## config.mk

```make
export PLATFORM = asap7
export DESIGN_NAME = johnson_decoder_4
export DESIGN_NICKNAME = d
export VERILOG_FILES = /design/src/rtl/johnson_decoder_4.sv
export SDC_FILE = /design/constraint.sdc
export NUM_CORES = 1
export LEC_CHECK = 0
export BUFFER_PORTS_ARGS = -buffer_cell BUFx3_ASAP7_75t_R
export CAP_MARGIN = 20
export CORE_ASPECT_RATIO = 0.5
export CORE_MARGIN = 2.5
export CORE_UTILIZATION = 40
export CORNER = TC
export DETAILED_ROUTE_END_ITERATION = 6
export GPL_TIMING_DRIVEN = 0
export PLACE_DENSITY = 0.63
export SETUP_SLACK_MARGIN = 40.0
export SYNTH_ARGS = -nofsm -noshare
export SYNTH_HDL_FRONTEND = slang
export SYNTH_SLANG_ARGS = --single-unit
```

## constraint.sdc

```tcl
# times in ps, capacitances in fF
create_clock -name clk -period 420 [get_ports clk]
set_input_delay 42 -clock clk [delete_from_list [all_inputs] [get_ports clk]]
set_output_delay 42 -clock clk [all_outputs]
set_load 5 [all_outputs]
```

## src/rtl/johnson_decoder_4.sv

```systemverilog
// Johnson-code decoder for a 4-bit Johnson counter.
// Tracks step sequence, declares lock, counts errors.
module johnson_decoder_4 #(
  parameter int LOCK_CNT = 4,
  parameter int ERR_W    = 8
) (
  input  logic             clk,
  input  logic             rst,
  input  logic [3:0]       jc_in,
  input  logic             jc_valid,
  input  logic             err_clr,
  output logic [2:0]       idx,
  output logic             idx_valid,
  output logic             illegal_code,
  output logic             seq_error,
  output logic             locked,
  output logic [ERR_W-1:0] err_count
);

  localparam logic [1:0] S_UNLOCKED = 2'd0;
  localparam logic [1:0] S_ACQUIRE  = 2'd1;
  localparam logic [1:0] S_LOCKED   = 2'd2;

  localparam logic [3:0] LOCK_TGT = 4'(LOCK_CNT);
  localparam logic [ERR_W-1:0] ERR_ONE = {{(ERR_W-1){1'b0}}, 1'b1};

  logic [1:0] state, state_n;
  logic [3:0] good, good_n;
  logic [2:0] ref_q, ref_n;
  logic [2:0] dec_idx;
  logic       dec_ok;
  logic [2:0] step;
  logic       ill_n;
  logic       seq_n;
  logic       err_ev;

  // Map the Johnson word to its ring position; flag the 8 unused codes.
  always_comb begin
    dec_ok  = 1'b1;
    dec_idx = 3'd0;
    case (jc_in)
      4'b0000: dec_idx = 3'd0;
      4'b0001: dec_idx = 3'd1;
      4'b0011: dec_idx = 3'd2;
      4'b0111: dec_idx = 3'd3;
      4'b1111: dec_idx = 3'd4;
      4'b1110: dec_idx = 3'd5;
      4'b1100: dec_idx = 3'd6;
      4'b1000: dec_idx = 3'd7;
      default: dec_ok  = 1'b0;
    endcase
  end

  // Distance moved since the reference; 3-bit wrap makes 7->0 a +1 step.
  assign step = dec_idx - ref_q;

  // Lock FSM next-state and error pulse generation.
  always_comb begin
    state_n = state;
    good_n  = good;
    ref_n   = ref_q;
    ill_n   = 1'b0;
    seq_n   = 1'b0;
    if (jc_valid) begin
      if (!dec_ok) begin
        ill_n   = 1'b1;
        state_n = S_UNLOCKED;
        good_n  = 4'd0;
        ref_n   = 3'd0;
      end else begin
        ref_n = dec_idx;
        case (state)
          S_UNLOCKED: begin
            state_n = S_ACQUIRE;
            good_n  = 4'd0;
          end
          S_ACQUIRE: begin
            if (step == 3'd1) begin
              good_n = good + 4'd1;
              if (good_n == LOCK_TGT)
                state_n = S_LOCKED;
            end else if (step != 3'd0) begin
              seq_n  = 1'b1;
              good_n = 4'd0;
            end
          end
          S_LOCKED: begin
            if (step > 3'd1) begin
              seq_n   = 1'b1;
              state_n = S_ACQUIRE;
              good_n  = 4'd0;
            end
          end
          default: begin
            state_n = S_UNLOCKED;
            good_n  = 4'd0;
          end
        endcase
      end
    end
  end

  assign err_ev = ill_n | seq_n;

  // FSM state, reference and lock-progress registers.
  always_ff @(posedge clk or posedge rst) begin
    if (rst) begin
      state <= S_UNLOCKED;
      good  <= 4'd0;
      ref_q <= 3'd0;
    end else begin
      state <= state_n;
      good  <= good_n;
      ref_q <= ref_n;
    end
  end

  // Registered decode outputs and one-cycle status pulses.
  always_ff @(posedge clk or posedge rst) begin
    if (rst) begin
      idx          <= 3'd0;
      idx_valid    <= 1'b0;
      illegal_code <= 1'b0;
      seq_error    <= 1'b0;
      locked       <= 1'b0;
    end else begin
      idx_valid    <= jc_valid & dec_ok;
      illegal_code <= ill_n;
      seq_error    <= seq_n;
      locked       <= (state_n == S_LOCKED);
      if (jc_valid && dec_ok)
        idx <= dec_idx;
    end
  end

  // Saturating error counter; a clear coinciding with an error leaves 1.
  always_ff @(posedge clk or posedge rst) begin
    if (rst) begin
      err_count <= '0;
    end else if (err_clr) begin
      err_count <= err_ev ? ERR_ONE : '0;
    end else if (err_ev && err_count != '1) begin
      err_count <= err_count + ERR_ONE;
    end
  end

endmodule

```

* Word level (Yosys, flattened, before mapping)
Index checks and enable logic that the tools add are counted.
Storage, ports and cells: bits in registers 24, latch bits 0, RAM bits 0, ROM bits 0, input bits 8, output and inout port bits 15, word-level logic and storage cells 63, memories 0
Cells by class: add/subtract/negate cells 3, multipliers 0, divide/modulo/power cells 0, magnitude comparators 1, eq/ne operators 15, shift-type cells 0, mux-type cells 25, bitwise gates (word level) 2, reduce and logical (&&, ||, !) cells 8
Operators by type and width (count):
- $pmux 3 s7 | 1
- $eq 4x4->1 const B | 4
- $mux 4 | 4
- $mux 8 | 2
- $mux 2 | 5
- $mux 1 | 9
- $add 8x1->8 const B | 1
- $eq 4x3->1 const B | 2
- $ne 8x8->1 const B | 1
- $pmux 4 s2 | 1
- $reduce_or 8->1 | 1
- $pmux 2 s3 | 1
- $add 4x1->4 const B | 1
- $eq 2x2->1 const B | 2
- $eq 4x1->1 const B | 1
- $eq 4x2->1 const B | 1
- $logic_not 4->1 | 1
- $ne 4x4->1 const B | 1
- $eq 3x1->1 const B | 1
- $gt 3x1->1 const B | 1
- $mux 3 | 1
- $ne 3x3->1 const B | 1
- $reduce_and 3->1 | 1
- $reduce_bool 3->1 | 1
- 8 further kinds | 9

* Logic depth before layout (Yosys ltp)
Gate-level depths: netlist (run 1).
word-level depth 13, depth in mapped cells 9, depth with buffers taken out 8

* Worst setup path after synthesis (run 1)
Ideal clock, no wire load.
kind register -> register, start point reg err_count[0], end point reg err_count[6], library setup time 20.1 ps, arrival 288.5 ps, data required time 399.9 ps, setup slack 111.4 ps, stages on the path, launching flop included 9, path buffers 1, period minus slack after synthesis 308.6 ps, cells stage by stage DFFASRHQNx1 > OR4x1 > OA21x2 > AND2x2 > OA31x2 > AO22x2 > BUFx12f > NAND3x2 > AND3x2
On the way: longest elaborated chain between the ends 3, elaborated cells between the ends (all ways) 6, those cells by class add/sub (1); eq/ne (1); mux (2); reduce/logical (2)
RTL lines:
- start, declared | line 17 | output logic [ERR_W-1:0] err_count
- start signal, assigned | line 141 | err_count <= err_ev ? ERR_ONE : '0;
- start signal, assigned | line 143 | err_count <= err_count + ERR_ONE;
- $add 8x1->8 / $ne 8x8->1 (equally long branches) | line 143, 142
- $mux 8 / $logic_and 1x1->1 (equally long branches) | line 142 | end else if (err_ev && err_count != '1) begin
- $mux 8 / $reduce_bool 2->1 (equally long branches)
Parallel ways exist; a longest one is shown, timed or not. The select of a mux whose other input is x is not followed. A chain may end at the register's enable or synchronous reset.

* Final worst setup path (run 1)
Same ends and word-level chain as after synthesis.

==> flow_summary_export.csv, run 1 <==
group,metric,value,unit
worst_setup_path,rr_endpoint,"err_count[6]$_DFFE_PP0P_",
cells_and_area,area_delta_synth_final,18.6,%
clock_network,clk_path_buf_depth,2,
yosys,seq_area_frac_synth,38.5,%
clock_network,clk_pin_slew,28,ps
cells_and_area,antenna_cells,0,
cells_and_area,drive_above_1_share,34.1,%
die,dieWidth,15.9,um
placed_design,port_buffers,21,
route,postRouteAntennaNets,0,
pwr,p_leak,0.0207,uW
sta,finalCriticalPeriod,326,ps
sta,slew_viol_final,0,
flow_run,maxCapViolations,0,
die,core,55.4,um2
worst_setup_path,start_kind,"flop",
die,rows,19,
sta,tightest_slew,205,ps
clock_network,cts_made_buffers,3,
die,fp.dieH,10.4,um
pwr,p_sw,58.0,uW
worst_setup_path,ff2ff_path_depth,8,
worst_setup_path,end_kind,"flop",
yosys,syn_inst,171,
sta,relSlewSlack,36.0,%
yosys,ys.flop_type,"DFFASRHQNx1",
worst_setup_path,r2r_setup_slack,94,ps
route,m4_length,45,um
route,wl_per_cell,1.71,um
hold_path,worstHoldStart,"err_clr",
clock_network,htreeDepth,1,
sta,rsz0062_at_grt,"false",
hold_path,hold_end,"err_count[7]$_DFFE_PP0P_",
yosys,async_flop_share,100,%
sta,finalCritPeriodShare,77.5,%
clock_network,postCtsSetupBuffers,0,
route,routed.top_layer,"M5",
clock_network,cts_tree,"done",
yosys,yosysWarningCount,1,
cells_and_area,finalNetCount,229,
worst_setup_path,cp.required,462,ps
worst_setup_path,critPathMaxFanout,10,
yosys,synth_cell_type_count,33,
worst_setup_path,path_delay_family,"simple AND/OR/NAND/NOR gates",
pwr,peakVddDrop,2.34,mV
die,start_util,42.7,%
sta,fin_tns_setup,0,ps
worst_setup_path,cpMaxStageDelayCell,"DFFASRHQNx1",
pwr,power.share.combinational,37.7,%
global_routing,grt_max_degree,25,
global_routing,grt_pass1_wl,724,um
route,vias_per_cell,6.43,
worst_setup_path,cpPeakStageDelay,75,ps
worst_setup_path,cp_cell_sequence,"OR4x1, OA21x2, AND2x2, OA31x2, AO22x2, BUFx12f, NAND3x2, AND3x2",
yosys,syn-mean-instance-area,0.138,um2
hold_path,worst_hold_path.num_cells,3,
placed_design,gp_congestion,0.534,
cells_and_area,fin_util,50.6,%
worst_setup_path,critPathBufInv,1,
route,routed-via-count,1659,
die,die_area,166,um2
worst_setup_path,criticalPathCategory,"reg -> reg",
status,outcome,"finished clean",
hold_path,holdCritPathClass,"in -> reg",
route,wl_m3,192,um
sta,skew,2.96,ps
global_routing,track_usage,3.31,%
sta,hold_violations,0,
route,wl,440,um
placed_design,place_hpwl,353,um
clock_network,cts_resized,0,
global_routing,grt_pass1_vias,1544,
worst_setup_path,timing.rr.start,"err_count[0]$_DFFE_PP0P_",
yosys,ys_ff_latch,24,
pwr,p_sw_share,39.5,%
sta,max_freq,3070,MHz
clock_network,cts.sinks,24,
pwr,seq_power_share,37.1,%
pwr,p_clk_share,25.2,%
route,drt_iter0_drc,29,
yosys,netlist_area,23.6,um2
global_routing,gr-total-overflow,0,
route,drc,0,
route,route.layer.m2.wl,191,um
clock_network,clock-root-buffer,"BUFx4",
route,dr.pass1.iters,2,
pwr,p_int,88.9,uW
clock_network,clock_latency,55,ps
worst_setup_path,worstPathArrival,368,ps
die,ios,23,
pwr,p_per_area,5240,nW/um2
sta,setup_viol,0,
layer usage:
metal	up-vias	track usage (%)
M1	656	-
M2	925	7.83
M3	61	5.83
M4	17	1.70
M5	0	0.851
M6	0	0
M7	-	0
worst register-to-register path, delay by kind of cell, from the launching register on:
kind	cells	stage delay, ps
buffers and inverters	1	22
and+or+nand+nor	4	124
DFF	1	75
AOI/OAI and AO/OA	3	92
state kept, by name, indices dropped and copies added (netlist names):
name,count
good,4
illegal_code,1
idx,3
idx_valid,1
ref_q,3
seq_error,1
err_count,8
state,2
locked,1
cell usage in the layout (no fill, tap or decap), types with 2 or more instances in the layout:
cell type,Yosys,routed
INVx1,26,26
DFFASRHQNx1,24,24
TIEHIx1,1,24
BUFx3,0,21
AO21x1,15,15
OA21x2,13,13
NAND2x1,12,12
AND2x2,9,9
AND3x1,9,9
NOR2x1,8,8
OAI21x1,7,7
OR3x1,5,5
OA211x2,4,4
AO22x1,4,4
XNOR2x2,3,3
BUFx2,2,3
OR2x2,3,3
OR4x1,3,3
BUFx4,0,3
XOR2x2,2,2
BUFx12f,2,2
AO211x2,2,2
AO31x2,2,2
AOI21x1,2,2
AND4x1,2,2
OA31x2,2,2
Yosys cell counts (all sizes together) (2+ instances only):
cell	n	area share [%]
NAND2	12	4.4
NOR2	8	3.0
AO31	2	2.0
AO21	15	5.6
XOR2	2	1.4
OA31	2	1.9
OR3	5	1.9
AO211	2	2.0
XNOR2	4	2.8
OAI21	7	3.5
OA21	13	5.6
AOI21	2	0.99
OR4	3	1.3
AND3	10	3.8
AO22	5	2.8
OA211	4	2.0
AND4	2	0.86
DFFASRHQN	24	38
OR2	3	1.1
AND2	9	3.3
INV	27	5.1
BUF	4	2.8
cells by family after synthesis:
logic type      Yosys count  share of synthesized area (%)
compound gates           55                           27.9
simple gates             54                           21.3
buf+inv                  31                           7.90
flops                    24                           38.5
xor+xnor                  6                           4.13
other cells               1                          0.185
power groups by stage:
stage          registers [uW]  logic, uW  clock network, uW
2_1_floorplan            55.4       44.9                  0
3_3_place_gp             56.0       55.1                  0
3_5_place_dp             55.9       55.6                  0
4_1_cts                  54.6       55.8               37.5
5_1_grt                  54.9       58.3               39.1
6_report                 54.5       55.3               37.1
layout make-up:
class / count / area [um2]
timing repair buffer: 22 / 1.91
buffer: 4 / 0.671
tap: 38 / 1.11
sequential: 24 / 9.10
multi-input combinational: 115 / 12.6
clock inverter: 1 / 0.0729
inverter: 27 / 1.20
tie: 24 / 1.05
clock buffer: 3 / 0.306
fill: 342 / 27.4
repair_timing:
item	CTS	global route
hold buffers	1	0
hold endpoints to repair	1	0
setup endpoints to repair	0	0
worst max path at each step:
stage	startpoint	end	slack, ps	depth (start not counted)
6_report	err_count[0]$_DFFE_PP0P_	err_count[6]$_DFFE_PP0P_	94	8
5_1_grt	err_count[0]$_DFFE_PP0P_	err_count[6]$_DFFE_PP0P_	84	8
3_5_place_dp	err_count[0]$_DFFE_PP0P_	err_count[6]$_DFFE_PP0P_	97	8
2_1_floorplan	err_count[0]$_DFFE_PP0P_	err_count[6]$_DFFE_PP0P_	111	8
4_1_cts	err_count[0]$_DFFE_PP0P_	err_count[6]$_DFFE_PP0P_	95	8
3_3_place_gp	err_count[0]$_DFFE_PP0P_	err_count[6]$_DFFE_PP0P_	98	8
through the flow:
step	hold WS (ps)	setup slack, ps	instance area, um2	instances	power, uW
2_1_floorplan	36.6	111	24.6	194	100
3_3_place_gp	55.3	97.8	27.6	253	111
3_5_place_dp	55.2	97.1	27.6	253	112
4_1_cts	6.61	94.8	28.0	258	148
5_1_grt	5.86	84.5	28.0	258	152
6_report	5.95	94.4	28.0	258	147
Power figures use the tool's default switching activity.
==> inputs of run 2 (changes only) <==
Settings changed: ABC_AREA from default to 1.
Clock period 420 ps to 332 ps, I/O delays scaled along.
==> run 2 against run 1 <==
Compared with the run above: non-clock buffer count is 16 higher; sequential power is 23% higher; synthesized cell count is 12% higher; clock power is 21% higher; first-iteration DRC count is 34% higher; total power is 39% higher; clock skew is 0.30 ps higher; utilization is 2.0 points higher; largest cell class unchanged; highest routed layer unchanged.
==> flow_summary_export.csv, run 2 <==
group,metric,value,unit
clock_network,cts_made_buffers,3,
yosys,ys_top_cells_by_area,"DFFASRHQNx1, OAI21x1, NAND2x1",
yosys,syn_inst,191,
route,m4_length,26,um
cells_and_area,stdcell_area,31.8,um2
cells_and_area,area_delta_synth_final,25.8,%
pwr,p_int,119,uW
cells_and_area,drive_above_1_share,34.6,%
cells_and_area,antenna_cells,0,
yosys,synth_commonest_cells,"INVx1, DFFASRHQNx1, OAI21x1",
route,routed-via-count,1684,
placed_design,gp_congestion,0.492,
worst_setup_path,start_kind,"flop",
cells_and_area,finalNetCount,266,
sta,rsz0062_at_grt,"true",
global_routing,track_usage,3.17,%
cells_and_area,final_common_cell,"BUFx3",
global_routing,gr-total-overflow,0,
route,wl_per_cell,1.45,um
placed_design,place_hpwl,359,um
clock_network,clk_pin_slew,27,ps
yosys,synth_top_area_share,36.0,%
yosys,synth_cell_type_count,29,
yosys,ys.flop_type,"DFFASRHQNx1",
die,ios,23,
placed_design,dp_cells,275,
cells_and_area,top_register,"err_count",
route,wl_m3,219,um
sta,relSlewSlack,34.4,%
sta,slew_viol_final,0,
global_routing,grt_max_degree,25,
pwr,power.share.combinational,45.3,%
die,rows,20,
worst_setup_path,end_kind,"flop",
cells_and_area,instances_no_fill,297,
pwr,p_clk_share,21.9,%
route,drt_iter0_drc,39,
worst_setup_path,worstPathArrival,344,ps
route,dr.pass1.iters,2,
die,start_util,41.8,%
die,fp.dieH,10.6,um
global_routing,grt_pass1_vias,1581,
worst_setup_path,cp.required,372,ps
placed_design,place_area,29.7,um2
yosys,synth_comb_area_leader,"simple AND/OR/NAND/NOR gates",
die,dieWidth,16.2,um
yosys,synth.most_common_cell,"INVx1",
clock_network,clk_path_buf_depth,2,
cells_and_area,fin_util,52.6,%
global_routing,grt_pass1_wl,733,um
yosys,async_flop_share,100,%
die,core,60.4,um2
yosys,ys_ff_latch,24,
flow_run,maxCapViolations,0,
yosys,netlist_area,25.3,um2
clock_network,htreeDepth,1,
global_routing,globalRoutem2Util,7.00,%
status,outcome,"finished clean",
yosys,yosysWarningCount,1,
die,die_area,172,um2
yosys,synthXorXnorAreaFrac,3.87,%
cells_and_area,final_cell_mix,"BUFx3, INVx1, DFFASRHQNx1, TIEHIx1, OAI21x1",
placed_design,port_buffers,21,
worst_setup_path,criticalPathCategory,"reg -> reg",
pwr,peakVddDrop,4.50,mV
sta,finalCritPeriodShare,91.6,%
yosys,synth_compound_area_share,21.1,%
sta,setup_viol,0,
cells_and_area,nFillCells,333,
route,route.layer.m2.wl,174,um
clock_network,clock-root-buffer,"BUFx4",
yosys,seq_area_frac_synth,36.0,%
route,postRouteAntennaNets,0,
cells_and_area,reg.largest.list,"err_count (8), good (4)",
global_routing,grt.busiest_layer,"M2",
pwr,finalPower,205,uW
pwr,p_per_area,6450,nW/um2
clock_network,clock_latency,54,ps
sta,max_freq,3290,MHz
pwr,p_leak,0.0245,uW
global_routing,use_m4,0.975,%
yosys,synth_simple_gate_area_share,29.2,%
yosys,syn-mean-instance-area,0.132,um2
pwr,p_sw_share,42.0,%
cells_and_area,multi_input_area,14.0,um2
route,vias_per_cell,5.67,
pwr,seq_power_share,32.8,%
sta,tightest_slew,210,ps
clock_network,cts.sinks,24,
cells_and_area,largest_reg_flops,8,
clock_network,cts_tree,"done",
cells_and_area,regArea,9.10,um2
sta,hold_violations,0,
route,wl,432,um
yosys,yosys.area_share.adder,0,%
route,drc,0,
worst_setup_path,critPathMaxFanout,5,
sta,holdWs,2.87,ps
hold_path,holdCritPathClass,"in -> reg",
pwr,p_sw,86.0,uW
yosys,synth_largest_area_cell,"DFFASRHQNx1",
sta,skew,3.26,ps
global_routing,m3_usage,6.46,%
sta,finalCriticalPeriod,304,ps
[run 2: kinds of logic (layout without fill, tap and decap cells)]
| kind of cell | count (synthesis) | in the layout |
|---|---|---|
| buffers and inverters | 44 | 87 |
| xor gates and xnor gates | 6 | 6 |
| and+or+nand+nor | 67 | 67 |
| DFF | 24 | 24 |
| other | 1 | 24 |
| AOI/OAI and AO/OA | 49 | 49 |
[run 2: final timing paths]
check / depth (start not counted) / slack, ps / from / to
max in group asynchronous: 2 / 271 / rst / err_count[6]$_DFFE_PP0P_
worst min-delay path: 3 / 3 / err_clr / err_count[7]$_DFFE_PP0P_
worst min register to register: 1 / 58 / err_count[7]$_DFFE_PP0P_ / err_count[7]$_DFFE_PP0P_
min in group asynchronous: 2 / 25 / rst / err_count[2]$_DFFE_PP0P_
worst max-delay path: 12 / 28 / err_count[0]$_DFFE_PP0P_ / err_count[5]$_DFFE_PP0P_
worst max register to register: 12 / 28 / err_count[0]$_DFFE_PP0P_ / err_count[5]$_DFFE_PP0P_
[run 2: worst max-delay path: stages, from the launching register on]
cell         delay (ps)
DFFASRHQNx1          69
INVx3                14
NAND2x2              13
NOR2x1               15
NAND2x1              19
NOR2x1               17
NAND2x1              20
NOR2x1               17
NAND2x1              17
OAI21x1              24
BUFx6f               27
OA21x2               27
NOR2x2                9
[run 2: cell type report]
cell class	count	share of cell area, %
multi-input cells	122	44.0
flip-flops and latches	24	28.6
repair buffers	39	11.2
inverters	41	6.20
well taps	40	3.67
tie cells	24	3.30
plain buffers	3	1.74
clock buffers	3	0.964
clock inverters	1	0.229
[run 2: power by group through the flow]
| stage | logic, uW | clock network, uW | registers [uW] |
|---|---|---|---|
| 3_3_place_gp | 80.0 | 0 | 69.5 |
| 3_5_place_dp | 80.9 | 0 | 69.6 |
| 2_1_floorplan | 65.7 | 0 | 69.1 |
| 4_1_cts | 87.5 | 46.3 | 67.2 |
| 6_report | 92.7 | 44.9 | 67.2 |
| 5_1_grt | 97.2 | 48.3 | 67.5 |
[run 2: metal layers]
layer / part of all wire, % / vias up
M7: 0 / -
M6: 0 / 0
M5: 2.8 / 0
M4: 6.0 / 13
M3: 51 / 52
M2: 40 / 917
M1: - / 702
[run 2: metrics by stage]
stage | setup WS [ps] | TNS, ps
global placement | 0.208 | 0
CTS | 19.3 | 0
floorplan | 2.56 | 0
finish | 27.9 | 0
detailed placement | -1.92 | -7.21
global route | 14.0 | 0
[run 2: repair_timing]
action	CTS	global route
endpoints found under the setup margin	13	11
endpoints found under the hold margin	1	0
setup buffers	10	6
resized for setup	0	2
gates cloned	1	0
hold buffers	1	0
pin swaps	7	10
==> inputs of run 3 (changes only) <==
Settings changed: GPL_TIMING_DRIVEN 0 to default.
Clock period 332 ps to 344 ps, I/O delays scaled along.
==> run 3 against run 2 <==
Compared with the run above: non-clock buffer count up 3; clock skew down 0.31 ps; register-to-register slack better by 4 ps; setup slack better by 4.4 ps; first-iteration DRC count down 44%; total power down 4.9%; sequential power down 3.6%; clock power down 4%; sequential share of layout area up 0.28 points; cell count up 1.0%; sequential cell count unchanged; count of clock-buffer cells in the layout unchanged; critical endpoint unchanged.
==> flow_summary_export.csv, run 3 (synthesized netlist as in run 2, its figures left out) <==
group,metric,value,unit
route,routed-via-count,1668,
die,core,60.4,um2
route,route.layer.m2.wl,181,um
cells_and_area,largest_reg_flops,8,
clock_network,clock-root-buffer,"BUFx4",
global_routing,grt.busiest_layer,"M2",
sta,finalCriticalPeriod,312,ps
worst_setup_path,end_kind,"flop",
status,outcome,"finished clean",
route,drc,0,
die,dieWidth,16.2,um
sta,slew_viol_final,0,
pwr,peakVddDrop,4.59,mV
cells_and_area,top_register,"err_count",
pwr,p_leak,0.0240,uW
global_routing,m3_usage,5.81,%
pwr,p_per_area,6190,nW/um2
die,ios,23,
sta,relSlewSlack,33.9,%
global_routing,grt_pass1_vias,1532,
clock_network,cts.sinks,24,
worst_setup_path,cp.required,384,ps
placed_design,port_buffers,22,
sta,skew,2.95,ps
hold_path,holdCritPathClass,"in -> reg",
sta,tightest_slew,211,ps
worst_setup_path,worstPathArrival,352,ps
clock_network,clk_path_buf_depth,2,
die,die_area,172,um2
route,vias_per_cell,5.56,
clock_network,cts_made_buffers,3,
cells_and_area,finalNetCount,269,
global_routing,grt_max_degree,25,
flow_run,maxCapViolations,0,
global_routing,grt_pass1_wl,710,um
sta,finalCritPeriodShare,90.6,%
sta,setup_viol,0,
clock_network,clock_latency,54,ps
global_routing,use_m4,1.04,%
placed_design,place_ws,14.3,ps
die,start_util,41.8,%
clock_network,cts_tree,"done",
worst_setup_path,criticalPathCategory,"reg -> reg",
route,m4_length,25,um
sta,max_freq,3210,MHz
global_routing,track_usage,3.05,%
global_routing,globalRoutem2Util,7.18,%
clock_network,clk_pin_slew,27,ps
cells_and_area,final_cell_mix,"BUFx3, INVx1, DFFASRHQNx1, TIEHIx1, OAI21x1",
route,drt_iter0_drc,22,
cells_and_area,drive_above_1_share,34.6,%
global_routing,gr-total-overflow,0,
cells_and_area,fin_util,52.1,%
cells_and_area,antenna_cells,0,
route,wl,422,um
worst_setup_path,start_kind,"flop",
route,wl_m3,204,um
placed_design,gp_congestion,0.483,
cells_and_area,final_common_cell,"BUFx3",
die,fp.dieH,10.6,um
sta,fin_ws,32.4,ps
sta,rsz0062_at_grt,"true",
placed_design,place_hpwl,348,um
route,postRouteAntennaNets,0,
route,dr.pass1.iters,2,
clock_network,htreeDepth,1,
cells_and_area,area_delta_synth_final,24.6,%
die,rows,20,
cells_and_area,reg.largest.list,"err_count (8), good (4)",
sta,fin_tns_setup,0,ps
sta,hold_violations,0,
route,wl_per_cell,1.41,um
worst_setup_path,critPathMaxFanout,6,
run 3: area by class of cell:
type                            count  area, um2
Clock buffer                        3      0.306
Timing Repair Buffer               45       3.98
Multi-Input combinational cell    122       13.8
Fill cell                         330       28.9
Sequential cell                    24       9.10
Tie cell                           24       1.05
Inverter                           41       1.97
Tap cell                           40       1.17
Clock inverter                      1     0.0729
run 3: worst paths after layout:
| path | from | endpoint | slack (ps) | depth (start not counted) |
|---|---|---|---|---|
| min reg2reg | err_count[7]$_DFFE_PP0P_ | err_count[7]$_DFFE_PP0P_ | 58 | 1 |
| max | err_count[0]$_DFFE_PP0P_ | err_count[5]$_DFFE_PP0P_ | 32 | 12 |
| min in group asynchronous | rst | state[1]$_DFF_PP0_ | 26 | 2 |
| max in group asynchronous | rst | idx[2]$_DFFE_PP0P_ | 280 | 2 |
| min | err_clr | err_count[7]$_DFFE_PP0P_ | 4 | 3 |
| max reg2reg | err_count[0]$_DFFE_PP0P_ | err_count[5]$_DFFE_PP0P_ | 32 | 12 |
run 3: worst max-delay path, cell delays in order, from the launching register on:
cell	delay, ps
DFFASRHQNx1	70
INVx3	14
NAND2x2	12
NOR2x1	15
NAND2x1	19
NOR2x1	18
NAND2x1	20
NOR2x1	18
NAND2x1	18
OAI21x1	23
BUFx3	31
OA21x2	29
NOR2x2	9
run 3: repair_timing:
item,CTS,global route
setup buffers,6,9
hold buffers,1,0
hold endpoints to repair,1,0
pin swaps,7,7
gates resized for setup,1,1
endpoints found under the setup margin,9,9
run 3: metal layers:
metal,vias to the layer above,part of all wire (%)
M4,13,5.9
M2,897,43
M7,-,0
M1,707,-
M6,0,0
M3,51,48
M5,0,2.6
run 3: through the flow:
| step | hold WS [ps] | instance area [um2] | instances | power (uW) |
|---|---|---|---|---|
| 2_1_floorplan | 29.0 | 26.4 | 214 | 130 |
| 3_3_place_gp | 50.4 | 29.6 | 280 | 144 |
| 3_5_place_dp | 50.9 | 29.6 | 280 | 145 |
| 4_1_cts | 3.58 | 30.6 | 291 | 192 |
| 5_1_grt | 3.25 | 31.5 | 300 | 203 |
| 6_report | 4.18 | 31.5 | 300 | 195 |
run 3: where the power goes:
group | switching [uW] | internal [uW]
registers | 4.10 | 60.7
logic | 51.7 | 35.0
clock network | 26.0 | 17.1
